$ cat config.mk
export PLATFORM = ihp-sg13g2
export DESIGN_NAME = padc_stage_enc
export DESIGN_NICKNAME = d
export VERILOG_FILES = /design/src/rtl/padc_pkg.sv /design/src/rtl/padc_stage.sv /design/src/rtl/padc_stage_enc.sv
export SDC_FILE = /design/constraint.sdc
export NUM_CORES = 1
export LEC_CHECK = 0
export ABC_AREA = 1
export BUFFER_PORTS_ARGS = -buffer_cell sg13g2_buf_2
export CORE_ASPECT_RATIO = 2
export CORE_MARGIN = 30
export CORE_UTILIZATION = 59
export DETAILED_ROUTE_END_ITERATION = 8
export GPL_TIMING_DRIVEN = 0
export HOLD_SLACK_MARGIN = 0.05
export PLACE_DENSITY = 0.84
export SETUP_SLACK_MARGIN = 0.1
export SLEW_MARGIN = 20
export SYNTH_ARGS = -nofsm -noshare
export SYNTH_HDL_FRONTEND = slang
export SYNTH_HIERARCHICAL = 1
export SYNTH_SLANG_ARGS = --single-unit
$ cat constraint.sdc
create_clock -name clk -period 2.09 [get_ports clk]
set_input_delay 0.209 -clock clk [delete_from_list [all_inputs] [get_ports clk]]
set_output_delay 0.209 -clock clk [all_outputs]
set_load 0.01 [all_outputs]
$ cat src/rtl/padc_pkg.sv
// Shared constants and types for the 1.5-bit pipelined ADC front-end model.
package padc_pkg;

  localparam int unsigned NSTAGE = 7;

  typedef logic [1:0] code_t;

  localparam code_t CODE_P = 2'b01;
  localparam code_t CODE_Z = 2'b00;
  localparam code_t CODE_N = 2'b11;

  // Nominal comparator threshold FS/4 for an input width of w bits.
  function automatic int unsigned fs_quarter(input int unsigned w);
    return (32'(1) << (w - 1)) >> 2;
  endfunction

endpackage

$ cat src/rtl/padc_stage.sv
// One registered 1.5-bit pipeline stage: decide, form residue 2v - d*FS, clip.
module padc_stage
  import padc_pkg::*;
#(
  parameter int unsigned W  = 10,
  parameter int unsigned IW = W
) (
  input  logic                 clk,
  input  logic                 rstn,
  input  logic signed [IW-1:0] res_in,
  input  logic                 in_valid,
  input  logic signed [W-1:0]  ofs,
  output code_t                code,
  output logic                 code_valid,
  output logic signed [W:0]    res_out,
  output logic                 clip_c
);

  localparam int unsigned XW = W + 2;
  localparam logic signed [XW-1:0] FS_X  = XW'(32'(1) << (W - 1));
  localparam logic signed [XW-1:0] THR_X = XW'(fs_quarter(W));

  logic signed [XW-1:0] v_x;
  logic signed [XW-1:0] ofs_x;
  logic signed [XW-1:0] res_x;
  logic signed [XW-1:0] res_clip;
  code_t                code_d;

  // Decision against offset-shifted thresholds, residue and saturation.
  always_comb begin
    v_x      = XW'(res_in);
    ofs_x    = XW'(ofs);
    code_d   = CODE_Z;
    res_x    = v_x <<< 1;
    res_clip = '0;
    clip_c   = 1'b0;
    if (v_x > THR_X + ofs_x) begin
      code_d = CODE_P;
      res_x  = (v_x <<< 1) - FS_X;
    end else if (v_x < ofs_x - THR_X) begin
      code_d = CODE_N;
      res_x  = (v_x <<< 1) + FS_X;
    end
    res_clip = res_x;
    if (res_x > FS_X) begin
      res_clip = FS_X;
      clip_c   = in_valid;
    end else if (res_x < -FS_X) begin
      res_clip = -FS_X;
      clip_c   = in_valid;
    end
  end

  // Stage register; bubbles load a zero code and zero residue.
  always_ff @(posedge clk or negedge rstn) begin
    if (!rstn) begin
      code       <= CODE_Z;
      code_valid <= 1'b0;
      res_out    <= '0;
    end else if (in_valid) begin
      code       <= code_d;
      code_valid <= 1'b1;
      res_out    <= (W + 1)'(res_clip);
    end else begin
      code       <= CODE_Z;
      code_valid <= 1'b0;
      res_out    <= '0;
    end
  end

endmodule

$ cat src/rtl/padc_stage_enc.sv
// Seven-stage 1.5-bit ADC front end with skewed codes, reference delay and clip flag.
module padc_stage_enc
  import padc_pkg::*;
#(
  parameter int unsigned W = 10
) (
  input  logic                     clk,
  input  logic                     rstn,
  input  logic signed [W-1:0]      ain,
  input  logic                     ain_valid,
  input  logic signed [W-1:0]      ofs [NSTAGE],
  input  logic                     clr_err,
  output code_t                    dig_raw [NSTAGE],
  output logic [NSTAGE-1:0]        dig_raw_valid,
  output logic signed [W-1:0]      ref_ain,
  output logic                     ref_valid,
  output logic                     clip_err
);

  localparam int unsigned REF_DEPTH = NSTAGE + 1;

  logic signed [W:0]   res [NSTAGE];
  logic [NSTAGE-1:0]   clip_v;
  logic signed [W-1:0] ref_sh [REF_DEPTH];
  logic [REF_DEPTH-1:0] vld_sh;

  // Stage chain: stage 0 sees ain, stage i sees the residue of stage i-1.
  for (genvar gi = 0; gi < NSTAGE; gi++) begin : g_stage
    if (gi == 0) begin : g_first
      padc_stage #(.W(W), .IW(W)) u_stage (
        .clk        (clk),
        .rstn       (rstn),
        .res_in     (ain),
        .in_valid   (ain_valid),
        .ofs        (ofs[gi]),
        .code       (dig_raw[gi]),
        .code_valid (dig_raw_valid[gi]),
        .res_out    (res[gi]),
        .clip_c     (clip_v[gi])
      );
    end else begin : g_rest
      padc_stage #(.W(W), .IW(W + 1)) u_stage (
        .clk        (clk),
        .rstn       (rstn),
        .res_in     (res[gi-1]),
        .in_valid   (dig_raw_valid[gi-1]),
        .ofs        (ofs[gi]),
        .code       (dig_raw[gi]),
        .code_valid (dig_raw_valid[gi]),
        .res_out    (res[gi]),
        .clip_c     (clip_v[gi])
      );
    end
  end

  // Latency-matched copy of the input for scoreboarding.
  always_ff @(posedge clk or negedge rstn) begin
    if (!rstn) begin
      for (int i = 0; i < REF_DEPTH; i++) ref_sh[i] <= '0;
      vld_sh <= '0;
    end else begin
      ref_sh[0] <= ain;
      for (int i = 1; i < REF_DEPTH; i++) ref_sh[i] <= ref_sh[i-1];
      vld_sh <= {vld_sh[REF_DEPTH-2:0], ain_valid};
    end
  end

  assign ref_ain   = ref_sh[REF_DEPTH-1];
  assign ref_valid = vld_sh[REF_DEPTH-1];

  // Sticky saturation flag; a new clip wins over a simultaneous clear.
  always_ff @(posedge clk or negedge rstn) begin
    if (!rstn) begin
      clip_err <= 1'b0;
    end else if (|clip_v) begin
      clip_err <= 1'b1;
    end else if (clr_err) begin
      clip_err <= 1'b0;
    end
  end

endmodule

==> results.py <==
metrics = {
    "timing": {
        "slew_headroom_pct": 90.2,
        "max_clock_freq_ghz": 0.533,
        "setup_viol": 0,
        "drv_fanout": 1,
        "finalCriticalPeriod_ns": 1.88,
        "rsz0062_at_grt": "yes",
        "fin_ws_ns": 0.213,
        "slew_viol_final": 0,
        "fin_tns_setup_ns": 0,
        "finalCritPeriodShare_pct": 89.8,
        "fin_skew_ns": 0.0103,
        "tightestPinTransition_ns": 0.246,
        "holdWs_ns": 0.117,
        "hold_viol": 0,
    },
    "clocking": {
        "cts_buffers": 49,
        "cts_setup_buffers": 0,
        "cts.path.max_buffers": 3,
        "clock-sinks": 170,
        "cts-root-buf": "buf_8",
        "cts_tree": "done",
        "clk_latency_ns": 0.37,
        "clk_pin_slew_worst_paths_ns": 0.03,
        "htreeDepth": 5,
    },
    "pwr": {
        "power_frac_clock_pct": 37.3,
        "p_comb_share_pct": 11.1,
        "seqPwrFrac_pct": 51.6,
        "switching_share_pct": 19.3,
        "p_leak_nw": 605,
        "p_sw_w": 0.00173,
        "power.internal_w": 0.00722,
        "powerDensity_nw_per_um2": 463,
        "irDropWorstVdd_mv": 9.91,
    },
    "routing": {
        "num_vias": 7529,
        "vias_per_cell": 5.75,
        "top_layer": "Metal5",
        "drt-pass1-iter-count": 5,
        "metal2Wirelength_um": 18100,
        "dr_wl_metal4_um": 2170,
        "antenna_left": 0,
        "wire_per_inst_um": 23.8,
        "routed_wl_um": 31100,
        "drc": 0,
        "wl_metal3_um": 10900,
        "drtIter0Drc": 556,
    },
    "critical_path": {
        "slowest_delay_ns": 0.38,
        "r2r_end": "clip_err",
        "criticalPathCategory": "input pin to flip-flop",
        "rrSetupSlack_ns": 0.24,
        "cp-start-kind": "input pin",
        "critPathSlowestCell": "dlygate4sd3_1",
        "cp.arrival_ns": 2.12,
        "rr_startpoint": "g_stage[3].g_rest.u_stage/res_out[2]",
        "critPathMostFrequentCell": "nand2_1",
        "cp_max_fo": 4,
        "required_ns": 2.34,
        "r2r_cells": 23,
        "critical_path.endpoint_type": "flip-flop",
    },
    "logic_synthesis": {
        "ys_warn_count": 10,
        "synth_area_per_cell_um2": 15.0,
        "syn-instance-count": 1075,
        "netlist_area_um2": 16100,
        "syn_nets": 1159,
    },
    "status": {
        "outcome": "finished with violations",
        "violations": "fanout limit",
    },
    "die": {
        "ios": 117,
        "core_area_um2": 26800,
        "die_width_um": 177,
        "die_area_um2": 51900,
        "initial_core_util_pct": 60.2,
        "rows": 61,
        "taps": 0,
        "die_y_um": 294,
    },
    "placement": {
        "preCtsSetupSlack_ns": 0.0681,
        "gp_congestion": 0.548,
        "hpwl_um": 24200,
        "io_buffer_count": 116,
        "place_area_um2": 17500,
    },
    "final_layout": {
        "design_area_um2": 19300,
        "drive_above_1_share_pct": 25.4,
        "n_antenna_cell": 0,
        "layout_commonest_cell": "nand2_1",
        "fin_nets": 1386,
        "layout_common_cells": "232 x nand2_1, 164 x dfrbpq_1, 117 x inv_1, 117 x buf_2, 83 x nor2_1",
        "syn_to_final_growth_pct": 19.9,
        "fillerInstances": 1211,
    },
    "grt": {
        "grt_usage_pct": 8.05,
        "grt_pass1_vias": 6824,
        "antenna_found_initial": 0,
        "grt_max_degree": 17,
        "grt_pass1_wl_um": 47200,
        "grt_remaining_overflow": 0,
    },
    "flow_run": {
        "maxCapViolCount": 0,
    },
    "hold_path": {
        "min_path_type": "input pin to flip-flop",
        "hold_end": "g_stage[2].g_rest.u_stage/code[1]",
        "whs_path_depth": 4,
        "hp-start": "ofs[49]",
    },
}
-- repair_timing --
action	in CTS	in global routing
hold buffers	10	0
hold endpoints to repair	17	0
gates resized for setup	0	17
endpoints found under the setup margin	0	10
-- per-stage QoR --
step / util [%] / power [W] / instances
after floorplan: - / 0.00525 / 1075
after global placement: 64.1 / 0.00555 / 1191
after detailed placement: 65.4 / 0.00560 / 1241
after CTS: 71.9 / 0.00898 / 1310
after global routing: 72.1 / 0.00924 / 1310
final: 72.1 / 0.00895 / 1310
-- flip-flops by register name (all words and copies together) (netlist names) --
signal and count:
clip_err 1, g_stage.g_first.u_stage/code 2, g_stage.g_first.u_stage/code_valid 1, g_stage.g_first.u_stage/res_out 10, g_stage.g_rest.u_stage/code 12, g_stage.g_rest.u_stage/code_valid 6
g_stage.g_rest.u_stage/res_out 50, ref_ain 10, ref_sh 70, vld_sh 8
-- how the worst max path moves through the flow --
stage	start	end	depth (start not counted)
4_1_cts	g_stage[4].g_rest.u_stage/res_out[5]	clip_err	20
6_report	ain[5]	clip_err	25
2_1_floorplan	g_stage[0].g_first.u_stage/res_out[5]	clip_err	22
5_1_grt	g_stage[3].g_rest.u_stage/res_out[2]	clip_err	23
3_5_place_dp	ofs[15]	clip_err	20
3_3_place_gp	rstn	ref_ain[4]	1
-- final cells by class --
class,instances,area [um2],share of cell area [%]
clock inverter,10,54.4,0.282
tie,6,43.5,0.225
sequential,170,8340,43.2
inverter,128,757,3.92
buffer,30,269,1.39
clock buffer,49,1500,7.79
multi-input combinational,741,6770,35.0
timing repair buffer,176,1580,8.18
-- power groups by stage --
stage          clock network (W)  registers (W)  logic [W]
3_3_place_gp                   0        0.00466   0.000890
5_1_grt                  0.00351        0.00462    0.00110
3_5_place_dp                   0        0.00464   0.000957
2_1_floorplan                  0        0.00464   0.000610
4_1_cts                  0.00339        0.00461   0.000979
6_report                 0.00334        0.00461   0.000992
-- worst max-delay path: cells and delay by family --
family	cells	cell delay, ns
buffers and inverters	5	0.68
and+or+nand+nor	20	1.24
-- layer usage --
layer / up-vias / GRT usage [%]
Metal1: 3992 / -
Metal2: 3206 / 23.6
Metal3: 329 / 9.80
Metal4: 2 / 0.431
Metal5: - / 0
No activity file was read; power rests on OpenSTA's default activity.
